--- config.mk ---
export PLATFORM = asap7
export DESIGN_NAME = bcd_cascade_counter_flat
export DESIGN_NICKNAME = d
export VERILOG_FILES = /design/src/rtl/bcd_cascade_counter_if.sv /design/src/rtl/bcd_cascade_counter.sv /design/src/flat_wrapper.sv
export SDC_FILE = /design/constraint.sdc
export NUM_CORES = 1
export LEC_CHECK = 0
export ABC_AREA = 1
export BUFFER_PORTS_ARGS = -buffer_cell BUFx4_ASAP7_75t_R
export CAP_MARGIN = 20
export CORE_AREA = 1 1 9.8 10
export CORNER = TC
export CTS_CLUSTER_SIZE = 16
export DETAILED_ROUTE_END_ITERATION = 7
export DIE_AREA = 0 0 10.8 11
export PLACE_DENSITY = 0.72
export SYNTH_ARGS = -nofsm -noshare
export SYNTH_HDL_FRONTEND = slang
export SYNTH_SLANG_ARGS = --single-unit
--- constraint.sdc ---
# times in ps, capacitances in fF
create_clock -name clock -period 393 [get_ports clock]
set_input_delay 19.65 -clock clock [delete_from_list [all_inputs] [get_ports clock]]
set_output_delay 19.65 -clock clock [all_outputs]
set_load 5 [all_outputs]
--- src/rtl/bcd_cascade_counter_if.sv ---
// Bus bundle for the cascaded BCD counter: control inputs plus registered status.
interface bcd_cascade_counter_if #(
  parameter int unsigned DIGITS = 4
);
  logic                  load;
  logic [4*DIGITS-1:0]   data_in;
  logic                  counter_on;
  logic                  counter_up;
  logic                  saturate;
  logic [4*DIGITS-1:0]   count;
  logic [DIGITS-1:0]     digit_tc;
  logic                  tc;
  logic                  load_err;

  modport master (
    output load, data_in, counter_on, counter_up, saturate,
    input  count, digit_tc, tc, load_err
  );

  modport slave (
    input  load, data_in, counter_on, counter_up, saturate,
    output count, digit_tc, tc, load_err
  );
endinterface

--- src/rtl/bcd_cascade_counter.sv ---
// Cascaded BCD up/down counter with parallel load, optional saturation and
// a terminal-count flag that is either a single-cycle pulse or stretched.
module bcd_cascade_counter #(
  parameter int unsigned DIGITS     = 4,
  parameter int unsigned TC_STRETCH = 0
) (
  input logic                   clock,
  input logic                   reset,
  bcd_cascade_counter_if.slave  bus
);

  logic [4*DIGITS-1:0] count_q;
  logic                tc_q;
  logic                load_err_q;

  logic [4*DIGITS-1:0] next_cnt;
  logic [4*DIGITS-1:0] load_val;
  logic                load_bad;
  logic                wrap;
  logic [DIGITS-1:0]   dtc;

  // Clamp the load value per nibble and note whether any nibble was illegal.
  always_comb begin
    load_val = '0;
    load_bad = 1'b0;
    for (int unsigned i = 0; i < DIGITS; i++) begin
      if (bus.data_in[4*i +: 4] > 4'd9) begin
        load_val[4*i +: 4] = 4'd9;
        load_bad           = 1'b1;
      end else begin
        load_val[4*i +: 4] = bus.data_in[4*i +: 4];
      end
    end
  end

  // Ripple the carry/borrow through the decades; a carry out of the top digit is the wrap event.
  always_comb begin
    logic carry;
    carry    = 1'b1;
    next_cnt = count_q;
    for (int unsigned i = 0; i < DIGITS; i++) begin
      if (bus.counter_up) begin
        if (carry) begin
          next_cnt[4*i +: 4] = (count_q[4*i +: 4] == 4'd9) ? 4'd0 : count_q[4*i +: 4] + 4'd1;
        end
        carry = carry & (count_q[4*i +: 4] == 4'd9);
      end else begin
        if (carry) begin
          next_cnt[4*i +: 4] = (count_q[4*i +: 4] == 4'd0) ? 4'd9 : count_q[4*i +: 4] - 4'd1;
        end
        carry = carry & (count_q[4*i +: 4] == 4'd0);
      end
    end
    wrap = carry;
  end

  // Per-digit terminal flags from the registered count, suppressed while loading.
  always_comb begin
    dtc = '0;
    for (int unsigned i = 0; i < DIGITS; i++) begin
      dtc[i] = bus.counter_on & ~bus.load &
               (( bus.counter_up & (count_q[4*i +: 4] == 4'd9)) |
                (~bus.counter_up & (count_q[4*i +: 4] == 4'd0)));
    end
  end

  // Count/load register with terminal-count and load-error flags.
  always_ff @(posedge clock or negedge reset) begin
    if (!reset) begin
      count_q    <= '0;
      tc_q       <= 1'b0;
      load_err_q <= 1'b0;
    end else if (bus.load) begin
      count_q    <= load_val;
      load_err_q <= load_bad;
      tc_q       <= 1'b0;
    end else begin
      load_err_q <= 1'b0;
      if (bus.counter_on) begin
        // Saturation just suppresses the rollover; tc still marks the wrap attempt.
        if (!(wrap && bus.saturate)) begin
          count_q <= next_cnt;
        end
        tc_q <= wrap;
      end else if (TC_STRETCH == 0) begin
        tc_q <= 1'b0;
      end
    end
  end

  assign bus.count    = count_q;
  assign bus.digit_tc = dtc;
  assign bus.tc       = tc_q;
  assign bus.load_err = load_err_q;

endmodule

--- src/flat_wrapper.sv ---
// flat-port wrapper written by rule: the top's interface ports become plain ports
module bcd_cascade_counter_flat 
#(
  parameter int unsigned DIGITS     = 4,
  parameter int unsigned TC_STRETCH = 0
)
  (clock, reset, bus_load, bus_data_in, bus_counter_on, bus_counter_up, bus_saturate, bus_count, bus_digit_tc, bus_tc, bus_load_err);
  bcd_cascade_counter_if #(.DIGITS(DIGITS)) bus_i ();
  input logic clock;
  input logic reset;
  input wire logic [$bits(bus_i.load)-1:0] bus_load;
  input wire logic [$bits(bus_i.data_in)-1:0] bus_data_in;
  input wire logic [$bits(bus_i.counter_on)-1:0] bus_counter_on;
  input wire logic [$bits(bus_i.counter_up)-1:0] bus_counter_up;
  input wire logic [$bits(bus_i.saturate)-1:0] bus_saturate;
  output wire logic [$bits(bus_i.count)-1:0] bus_count;
  output wire logic [$bits(bus_i.digit_tc)-1:0] bus_digit_tc;
  output wire logic [$bits(bus_i.tc)-1:0] bus_tc;
  output wire logic [$bits(bus_i.load_err)-1:0] bus_load_err;
  assign bus_i.load = bus_load;
  assign bus_i.data_in = bus_data_in;
  assign bus_i.counter_on = bus_counter_on;
  assign bus_i.counter_up = bus_counter_up;
  assign bus_i.saturate = bus_saturate;
  assign bus_count = bus_i.count;
  assign bus_digit_tc = bus_i.digit_tc;
  assign bus_tc = bus_i.tc;
  assign bus_load_err = bus_i.load_err;
  bcd_cascade_counter #(.DIGITS(DIGITS), .TC_STRETCH(TC_STRETCH)) u_core (.clock(clock), .reset(reset), .bus(bus_i));
endmodule
==> flow_metrics.py, run 1 <==
metrics = {
    "run_status": {
        "status": "completed",
    },
    "timing": {
        "max-slew-margin-rel_pct": 46.3,
        "fin_skew_ps": 3.57,
        "post-route-min-period_ps": 312,
        "tightest_slew_ps": 172,
        "setup_violations": 0,
        "hold_slack_ps": 8.48,
        "setup_tns_ps": 0,
        "rsz0062_at_grt": "no",
        "fmax_mhz": 3210,
        "hold_viol": 0,
        "fin_ws_ps": 81.4,
        "finalCritPeriodShare_pct": 79.3,
        "drv_slew": 0,
    },
    "cts": {
        "clk_latency_ps": 46,
        "clock_sinks": 18,
        "tritoncts": "built",
        "clockBufferDepth": 2,
        "numCtsBuffers": 3,
        "clk_pin_slew_worst_paths_ps": 33,
        "clockRootBuffer": "BUFx2",
        "htreeDepth": 1,
    },
    "detailed_routing": {
        "dr.first_iter.drc_count": 24,
        "wl_per_cell_microns": 1.69,
        "finalWirelength_microns": 637,
        "vias": 2386,
        "wl_m3_microns": 315,
        "drc_errors": 0,
        "m4_length_microns": 65,
        "drtAntennaViolNets": 0,
        "wl_m2_microns": 238,
        "first_pass_iters": 3,
        "vias_per_cell": 6.33,
    },
    "floorplanning": {
        "io_pins": 44,
        "core_sq_um": 77.9,
        "die_h_microns": 11,
        "fp.dieW_microns": 10.8,
        "start_util_pct": 38.6,
        "rows": 33,
        "die_area_sq_um": 119,
    },
    "logic_synthesis": {
        "yosysWarnings": 1,
        "synth-adder-area-share_pct": 0,
        "synth-xor-area-share_pct": 4.27,
        "synth_top_area_share_pct": 22.7,
        "synth_area_per_cell_sq_um": 0.117,
        "synth_comb_area_leader": "compound AO/OA/AOI/OAI gates",
        "synth_compound_area_share_pct": 31.7,
        "synth.area.top_cells": "DFFASRHQNx1, OAI21x1, NAND2x1, NOR2x1, AOI21x1",
        "yosysTopAreaCell": "DFFASRHQNx1",
        "seq_area_frac_synth_pct": 22.7,
        "syn_inst": 256,
        "synthSimpleGateAreaFrac_pct": 31.0,
        "ys_ff_latch": 18,
        "syn_area_sq_um": 30.1,
        "ys_types": 28,
    },
    "finish": {
        "drive_above_1_share_pct": 31.8,
        "post-route-util_pct": 46.6,
        "fillers": 421,
        "layout_common_cells": "BUFx4, NOR2x1, NAND2x1",
        "design.final.nets": 335,
        "num_antenna_cells": 0,
        "area.growth.synth_to_final_pct": 20.8,
        "layout_commonest_cell": "BUFx4",
        "layoutNonFillerInstCount": 377,
        "stdcell_area_sq_um": 36.3,
    },
    "placement": {
        "dp_cells": 372,
        "dpl_cell_area_sq_um": 36.0,
        "gp_congestion": 0.549,
        "dp_slack_ps": 83.6,
        "dp_hpwl_microns": 514,
        "portBuffers": 43,
    },
    "min_path": {
        "min_path_type": "input pin to register",
        "hold_depth": 5,
    },
    "worst_setup_path": {
        "crit_path_max_fanout": 12,
        "end_kind": "register",
        "path_class": "register to register",
        "setup.worst_path.start_class": "register",
        "critPathRequiredTime_ps": 422,
        "rr_worst_depth": 8,
        "cp.arrival_ps": 341,
    },
    "power": {
        "powerDensity_nw_per_um2": 7550,
        "power.total_uw": 274,
        "p_leak_nw": 24.9,
        "irDropWorstVdd_mv": 1.61,
    },
    "global_routing": {
        "grt_start_max_net_pins": 22,
        "grt-ovfl-total": 0,
        "grt_pass1_vias": 2241,
        "track_usage_pct": 6.74,
        "grt_pass1_wl_microns": 1030,
    },
    "flow_run": {
        "cap_violations": 0,
    },
}
[metal layers]
metal	part of all wire, %	up-vias	track usage [%]
M5	2.7	0	1.61
M4	10	25	2.03
M6	0	0	0
M2	37	1299	15.7
M1	-	920	-
M3	49	142	13.5
M7	0	-	0
[flip-flops by register name, indices dropped and copies added (netlist names)]
signal               flops
u_core.bus.count        16
u_core.bus.load_err      1
u_core.bus.tc            1
[power by group]
part | switching [mW] | leakage (nW) | internal, mW
Combinational | 0.0981 | 21.6 | 0.0740
Clock | 0.0177 | 0.205 | 0.00800
Sequential | 0.0204 | 3.07 | 0.0562
[critical path: stages (launching register included)]
cell         delay [ps]
DFFASRHQNx1          92
NAND2x2              34
INVx3                12
AOI21x1              22
NOR2x2               27
NAND3x1              22
AOI21x1              28
BUFx10               39
OAI21x1              15
[layout make-up]
type                    instances  area (sq um)  area share [%]
multi-input cells             192          20.1            55.5
well taps                      66          1.92            5.30
flip-flops and latches         18          6.82            18.8
repair buffers                 46          4.74            13.0
tie cells                      18         0.787            2.17
clock buffers                   3         0.219           0.602
inverters                      34          1.69            4.65
[worst paths after layout]
check / startpoint / endpoint / slack [ps]
min: bus_data_in[9] / u_core.bus.count[9]$_DFFE_PN0P_ / 8
min in group asynchronous: reset / u_core.bus.load_err$_DFF_PN0_ / 15
max: u_core.bus.count[8]$_DFFE_PN0P_ / u_core.bus.count[0]$_DFFE_PN0P_ / 81
max reg2reg: u_core.bus.count[8]$_DFFE_PN0P_ / u_core.bus.count[0]$_DFFE_PN0P_ / 81
min reg2reg: u_core.bus.count[10]$_DFFE_PN0P_ / u_core.bus.count[10]$_DFFE_PN0P_ / 69
max in group asynchronous: reset / u_core.bus.count[0]$_DFFE_PN0P_ / 353
[cells by family after synthesis]
logic type | Yosys count
flip-flops | 18
other | 1
buffers and inverters | 45
AND/OR/NAND/NOR | 100
AO/OA/AOI/OAI | 84
XOR/XNOR | 8
[timing repair]
| item | CTS | global route |
|---|---|---|
| hold buffers | 2 | 0 |
| resized for setup | 0 | 0 |
| setup buffers | 0 | 0 |
| hold endpoints to repair | 18 | 0 |
[cell usage after synthesis]
| cell type | count |
|---|---|
| AND3x1 | 3 |
| TIEHIx1 | 1 |
| AO21x1 | 11 |
| OA21x2 | 14 |
| INVx4 | 1 |
| OAI22x1 | 3 |
| BUFx3 | 1 |
| OR3x1 | 4 |
| INVx2 | 3 |
| NAND3x1 | 3 |
| INVx1 | 26 |
| AO32x1 | 1 |
| AOI21x1 | 16 |
| AOI211x1 | 2 |
| INVx3 | 4 |
| BUFx6f | 5 |
| DFFASRHQNx1 | 18 |
| BUFx2 | 4 |
| BUFx12f | 1 |
| OAI21x1 | 32 |
| AND2x2 | 13 |
| NOR2x2 | 2 |
| OR2x2 | 1 |
| NOR2x1 | 35 |
| NAND2x2 | 4 |
| AO22x1 | 5 |
| NAND2x1 | 35 |
| XOR2x2 | 8 |
Note: power is estimated with default switching activity, not from simulation.
==> run 2, diff against run 1 <==
Settings changed: ABC_AREA 1 to 0, CORE_AREA 1 1 9.8 10 to 1 1 9.5 9.7, DIE_AREA 0 0 10.8 11 to 0 0 10.5 10.7, PLACE_DENSITY 0.72 to 0.75.
Clock period 393 ps to 260 ps, I/O delays scaled along.
==> flow_metrics.py, run 2 <==
metrics = {
    "run_status": {
        "status": "complete, but fails checks",
        "violations": "setup timing",
    },
    "detailed_routing": {
        "top_layer_used": "M5",
        "finalWirelength_microns": 674,
        "first_pass_iters": 3,
        "vias_per_cell": 6.78,
        "drc_errors": 0,
        "dr.first_iter.drc_count": 65,
        "m4_length_microns": 63,
        "wl_m2_microns": 242,
        "drtAntennaViolNets": 0,
        "wl_per_cell_microns": 1.71,
        "wl_m3_microns": 340,
        "vias": 2670,
    },
    "global_routing": {
        "grt_pass1_wl_microns": 1120,
        "grt_pass1_vias": 2518,
        "grt_start_max_net_pins": 23,
        "track_usage_pct": 7.59,
        "grt-ovfl-total": 0,
    },
    "power": {
        "p_seq_share_pct": 24.4,
        "swShare_pct": 41.3,
        "power_switching_uw": 155,
        "irDropWorstVdd_mv": 2.23,
        "pwr-share-clk_pct": 9.7,
        "p_leak_nw": 31.7,
        "comb_power_share_pct": 65.9,
        "p_int_uw": 220,
        "powerDensity_nw_per_um2": 9820,
    },
    "worst_setup_path": {
        "worst_path_largest_cell_delay_ps": 80,
        "reg2reg_to": "u_core.bus.count[14]$_DFFE_PN0P_",
        "setup.worst_path.start_class": "register",
        "reg2reg_slack_ps": -7,
        "cp.arrival_ps": 293,
        "r2r_start": "u_core.bus.count[11]$_DFFE_PN0P_",
        "critPathRequiredTime_ps": 286,
        "cpMaxStageDelayCell": "DFFASRHQNx1",
        "path_cells": "OR3x1 -> BUFx3 -> AOI21x1 -> AND4x2 -> NOR2x1 -> OAI21x1",
        "crit_path_max_fanout": 5,
        "rr_worst_depth": 6,
        "path_class": "register to register",
        "end_kind": "register",
    },
    "timing": {
        "post-route-min-period_ps": 267,
        "fin_skew_ps": 4.16,
        "setup_violations": 8,
        "drv_slew": 0,
        "fmax_mhz": 3740,
        "fin_ws_ps": -7.36,
        "max-slew-margin-rel_pct": 74.3,
        "rsz0062_at_grt": "yes",
        "finalCritPeriodShare_pct": 103,
        "setup_tns_ps": -36.9,
        "hold_viol": 0,
        "tightest_slew_ps": 82.1,
    },
    "logic_synthesis": {
        "async_reset_ff_share_pct": 100,
        "synth_area_per_cell_sq_um": 0.118,
        "yosysTopAreaCell": "DFFASRHQNx1",
        "syn_area_sq_um": 28.0,
        "synthMostInstantiatedCell": "AO21x1",
        "seq_area_frac_synth_pct": 24.4,
        "ys_ff_latch": 18,
        "ys_types": 38,
        "synth_top_area_share_pct": 24.4,
        "syn_inst": 237,
        "synth.area.top_cells": "DFFASRHQNx1, AO21x1, OA21x2, OR3x1, OA211x2",
        "yosysWarnings": 1,
        "ys.flop_type": "DFFASRHQNx1",
        "synth_common_cells": "AO21x1, OA21x2, DFFASRHQNx1, OR3x1, INVx1",
    },
    "finish": {
        "num_antenna_cells": 0,
        "fillers": 393,
        "drive_above_1_share_pct": 50.9,
        "area.growth.synth_to_final_pct": 36.8,
        "design.final.nets": 356,
        "layout_common_cells": "BUFx3, BUFx4, AO21x1",
        "largest_reg_flops": 16,
        "multi_input_area_sq_um": 18.4,
        "seq_area_sq_um": 6.82,
        "stdcell_area_sq_um": 38.2,
        "layout_commonest_cell": "BUFx3",
    },
    "flow_run": {
        "cap_violations": 0,
    },
    "cts": {
        "clk_pin_slew_worst_paths_ps": 31,
        "clockRootBuffer": "BUFx2",
        "clk_latency_ps": 45,
        "tritoncts": "built",
        "numCtsBuffers": 3,
        "clock_sinks": 18,
        "clockBufferDepth": 2,
        "htreeDepth": 1,
    },
    "min_path": {
        "hold_depth": 3,
        "min_path_type": "input pin to register",
        "hold-path-endpoint": "u_core.bus.count[1]$_DFFE_PN0P_",
        "hp-start": "bus_data_in[1]",
    },
    "floorplanning": {
        "die_h_microns": 10.7,
        "fp.dieW_microns": 10.5,
        "io_pins": 44,
        "die_area_sq_um": 112,
        "core_sq_um": 70.5,
        "start_util_pct": 39.6,
        "rows": 31,
    },
    "placement": {
        "gp_congestion": 0.558,
        "portBuffers": 43,
        "dpl_cell_area_sq_um": 36.7,
        "dp_hpwl_microns": 527,
    },
}
run 2: final cells by class:
cell class | instances | area share, %
inverter | 24 | 3.39
tie | 18 | 2.06
clock buffer | 3 | 0.572
timing repair buffer | 93 | 23.2
multi-input combinational | 176 | 48.2
sequential | 18 | 17.8
tap | 62 | 4.73
run 2: layer usage:
| metal | vias to the layer above | track usage [%] |
|---|---|---|
| M1 | 1023 | - |
| M2 | 1436 | 16.7 |
| M3 | 181 | 15.9 |
| M4 | 30 | 1.73 |
| M5 | 0 | 2.29 |
| M6 | 0 | 0 |
| M7 | - | 0 |
run 2: how the worst max path moves through the flow:
stage / from / end / slack (ps) / depth (start not counted)
2_1_floorplan: u_core.bus.count[11]$_DFFE_PN0P_ / u_core.bus.count[11]$_DFFE_PN0P_ / -18 / 6
3_3_place_gp: u_core.bus.count[11]$_DFFE_PN0P_ / u_core.bus.count[0]$_DFFE_PN0P_ / 3 / 6
6_report: u_core.bus.count[11]$_DFFE_PN0P_ / u_core.bus.count[14]$_DFFE_PN0P_ / -7 / 6
3_5_place_dp: u_core.bus.count[11]$_DFFE_PN0P_ / u_core.bus.count[0]$_DFFE_PN0P_ / 1 / 6
4_1_cts: u_core.bus.count[11]$_DFFE_PN0P_ / u_core.bus.count[12]$_DFFE_PN0P_ / -6 / 6
5_1_grt: u_core.bus.count[11]$_DFFE_PN0P_ / u_core.bus.count[14]$_DFFE_PN0P_ / -15 / 7
run 2: through the flow:
stage / utilization, % / power [mW] / instances / hold WS, ps / setup WS [ps]
2_1_floorplan: - / 0.264 / 254 / -8.16 / -17.6
3_3_place_gp: 52.0 / 0.327 / 377 / 22.1 / 3.39
3_5_place_dp: 52.0 / 0.329 / 377 / 22.4 / 1.16
4_1_cts: 53.6 / 0.371 / 390 / 3.96 / -6.07
5_1_grt: 54.2 / 0.389 / 394 / 4.27 / -15.4
6_report: 54.2 / 0.375 / 394 / 4.83 / -7.36
run 2: power by group through the flow:
stage	logic (mW)	clock network (mW)	registers, mW
2_1_floorplan	0.170	0	0.0939
3_3_place_gp	0.233	0	0.0937
3_5_place_dp	0.235	0	0.0938
4_1_cts	0.242	0.0369	0.0916
5_1_grt	0.257	0.0389	0.0926
6_report	0.247	0.0364	0.0917
run 2: cell families after synthesis:
family | share of synthesized area [%]
other | 0.156
xor gates and xnor gates | 4.07
buffers and inverters | 10.5
AOI/OAI and AO/OA | 34.1
DFF | 24.4
and+or+nand+nor | 26.8
run 2: repair_timing:
| item | 4_1_cts | 5_1_grt |
|---|---|---|
| cloned | 0 | 0 |
| hold buffers | 3 | 0 |
| setup buffers | 7 | 5 |
| setup endpoints to repair | 4 | 17 |
| pin swaps | 3 | 11 |
| gates resized for setup | 4 | 1 |
| endpoints found under the hold margin | 19 | 0 |
run 2: worst max-delay path, delay by kind of cell, from the launching register on:
kind | cells | cell delay [ps]
and+or+nand+nor | 3 | 112
AOI/OAI and AO/OA | 2 | 35
DFF | 1 | 80
buffers and inverters | 1 | 21
==> run 3, diff against run 2 <==
Settings changed: CELL_PAD_IN_SITES_DETAIL_PLACEMENT set to 0, CELL_PAD_IN_SITES_GLOBAL_PLACEMENT set to 1, CORE_AREA 1 1 9.5 9.7 to 1 1 9.6 9.8, DIE_AREA 0 0 10.5 10.7 to 0 0 10.6 10.8, PLACE_DENSITY 0.75 to 0.88.
==> flow_metrics.py, run 3 (same netlist as run 2, synthesis figures left out) <==
metrics = {
    "run_status": {
        "status": "complete, but fails checks",
        "violations": "setup timing",
    },
    "finish": {
        "layoutNonFillerInstCount": 396,
        "layout_commonest_cell": "BUFx3",
        "layout_common_cells": "BUFx3, BUFx4, AO21x1",
        "drive_above_1_share_pct": 51.8,
        "post-route-util_pct": 52.4,
        "area.growth.synth_to_final_pct": 38.1,
        "design.final.nets": 355,
        "stdcell_area_sq_um": 38.6,
        "largest_reg_flops": 16,
        "num_antenna_cells": 0,
    },
    "detailed_routing": {
        "finalWirelength_microns": 686,
        "drc_errors": 0,
        "vias": 2620,
        "drtAntennaViolNets": 0,
        "wl_m3_microns": 311,
        "dr.first_iter.drc_count": 92,
        "vias_per_cell": 6.62,
        "wl_per_cell_microns": 1.73,
        "wl_m2_microns": 279,
        "m4_length_microns": 76,
        "first_pass_iters": 3,
    },
    "timing": {
        "fin_skew_ps": 4.96,
        "setup_violations": 6,
        "fin_ws_ps": -8.36,
        "tightest_slew_ps": 83.2,
        "hold_viol": 0,
        "finalCritPeriodShare_pct": 103,
        "max-slew-margin-rel_pct": 74.0,
        "drv_slew": 0,
        "post-route-min-period_ps": 268,
        "fmax_mhz": 3730,
        "rsz0062_at_grt": "yes",
    },
    "global_routing": {
        "grt_start_max_net_pins": 23,
        "grt-ovfl-total": 0,
        "grt_pass1_wl_microns": 1120,
        "grt_pass1_vias": 2393,
        "track_usage_pct": 7.56,
    },
    "flow_run": {
        "cap_violations": 0,
    },
    "floorplanning": {
        "die_h_microns": 10.8,
        "core_sq_um": 73.7,
        "io_pins": 44,
        "rows": 32,
        "die_area_sq_um": 114,
        "start_util_pct": 37.9,
        "fp.dieW_microns": 10.6,
    },
    "power": {
        "irDropWorstVdd_mv": 2.30,
        "powerDensity_nw_per_um2": 10100,
        "p_leak_nw": 32.7,
    },
    "cts": {
        "clockBufferDepth": 2,
        "htreeDepth": 1,
        "clk_pin_slew_worst_paths_ps": 36,
        "tritoncts": "built",
        "numCtsBuffers": 3,
        "clock_sinks": 18,
        "clockRootBuffer": "BUFx2",
        "clk_latency_ps": 47,
    },
    "worst_setup_path": {
        "rr_worst_depth": 5,
        "end_kind": "register",
        "cp.arrival_ps": 299,
        "reg2reg_to": "u_core.bus.count[0]$_DFFE_PN0P_",
        "crit_path_max_fanout": 4,
        "critPathRequiredTime_ps": 290,
        "worstSetupEndpoint": "u_core.bus.count[0]$_DFFE_PN0P_",
        "crit_path_start": "u_core.bus.count[11]$_DFFE_PN0P_",
        "r2r_start": "u_core.bus.count[11]$_DFFE_PN0P_",
        "reg2reg_slack_ps": -8,
        "setup.worst_path.start_class": "register",
        "path_class": "register to register",
    },
    "placement": {
        "gp_congestion": 0.575,
        "dpl_cell_area_sq_um": 37.1,
        "dp_hpwl_microns": 532,
        "dp_slack_ps": -1.10,
        "portBuffers": 43,
        "dp_cells": 382,
    },
    "min_path": {
        "min_path_type": "input pin to register",
    },
}
[run 3: worst min-delay path by stage]
stage	depth (start not counted)	end	slack [ps]	startpoint
after floorplan	0	u_core.bus.count[0]$_DFFE_PN0P_	-8	reset
after global placement	1	u_core.bus.load_err$_DFF_PN0_	23	reset
after detailed placement	1	u_core.bus.count[14]$_DFFE_PN0P_	23	reset
after CTS	3	u_core.bus.count[1]$_DFFE_PN0P_	3	bus_data_in[1]
after global routing	3	u_core.bus.count[2]$_DFFE_PN0P_	4	bus_data_in[2]
final	3	u_core.bus.count[1]$_DFFE_PN0P_	4	bus_data_in[1]
[run 3: power breakdown]
part	total, mW	internal [mW]	switching, mW
logic	0.243	0.127	0.117
registers	0.0940	0.0802	0.0138
clock network	0.0525	0.0248	0.0277
[run 3: per-layer routing]
metal | part of all wire [%] | global-route usage, %
M2 | 41 | 19.0
M3 | 45 | 13.9
M4 | 11 | 1.93
M5 | 2.8 | 2.08
M6 | 0 | 0
M7 | 0 | 0
[run 3: critical path: stages (launching register included)]
cell	delay, ps
DFFASRHQNx1	81
OR3x1	40
AO21x2	31
OR4x1	53
NAND3x1	22
AO31x2	23
[run 3: layout make-up]
cell class                 count  area, sq um
fill                         411         35.1
tap                           64         1.87
tie                           18        0.787
multi-input combinational    176         18.6
clock buffer                   4        0.394
sequential                    18         6.82
inverter                      24         1.30
timing repair buffer          92         8.88
[run 3: per-stage QoR]
step | hold WS, ps | power, mW | setup TNS, ps
4_1_cts | 2.68 | 0.387 | -23.4
6_report | 3.60 | 0.390 | -28.3
3_3_place_gp | 22.9 | 0.330 | 0
3_5_place_dp | 23.1 | 0.332 | -3.97
5_1_grt | 3.83 | 0.402 | -105
2_1_floorplan | -8.16 | 0.264 | -119
[run 3: timing repair]
action	in CTS	in global routing
setup buffers	5	3
hold endpoints to repair	19	0
gates resized for setup	7	3
pin swaps	10	13
setup endpoints to repair	9	18
hold buffers	3	0
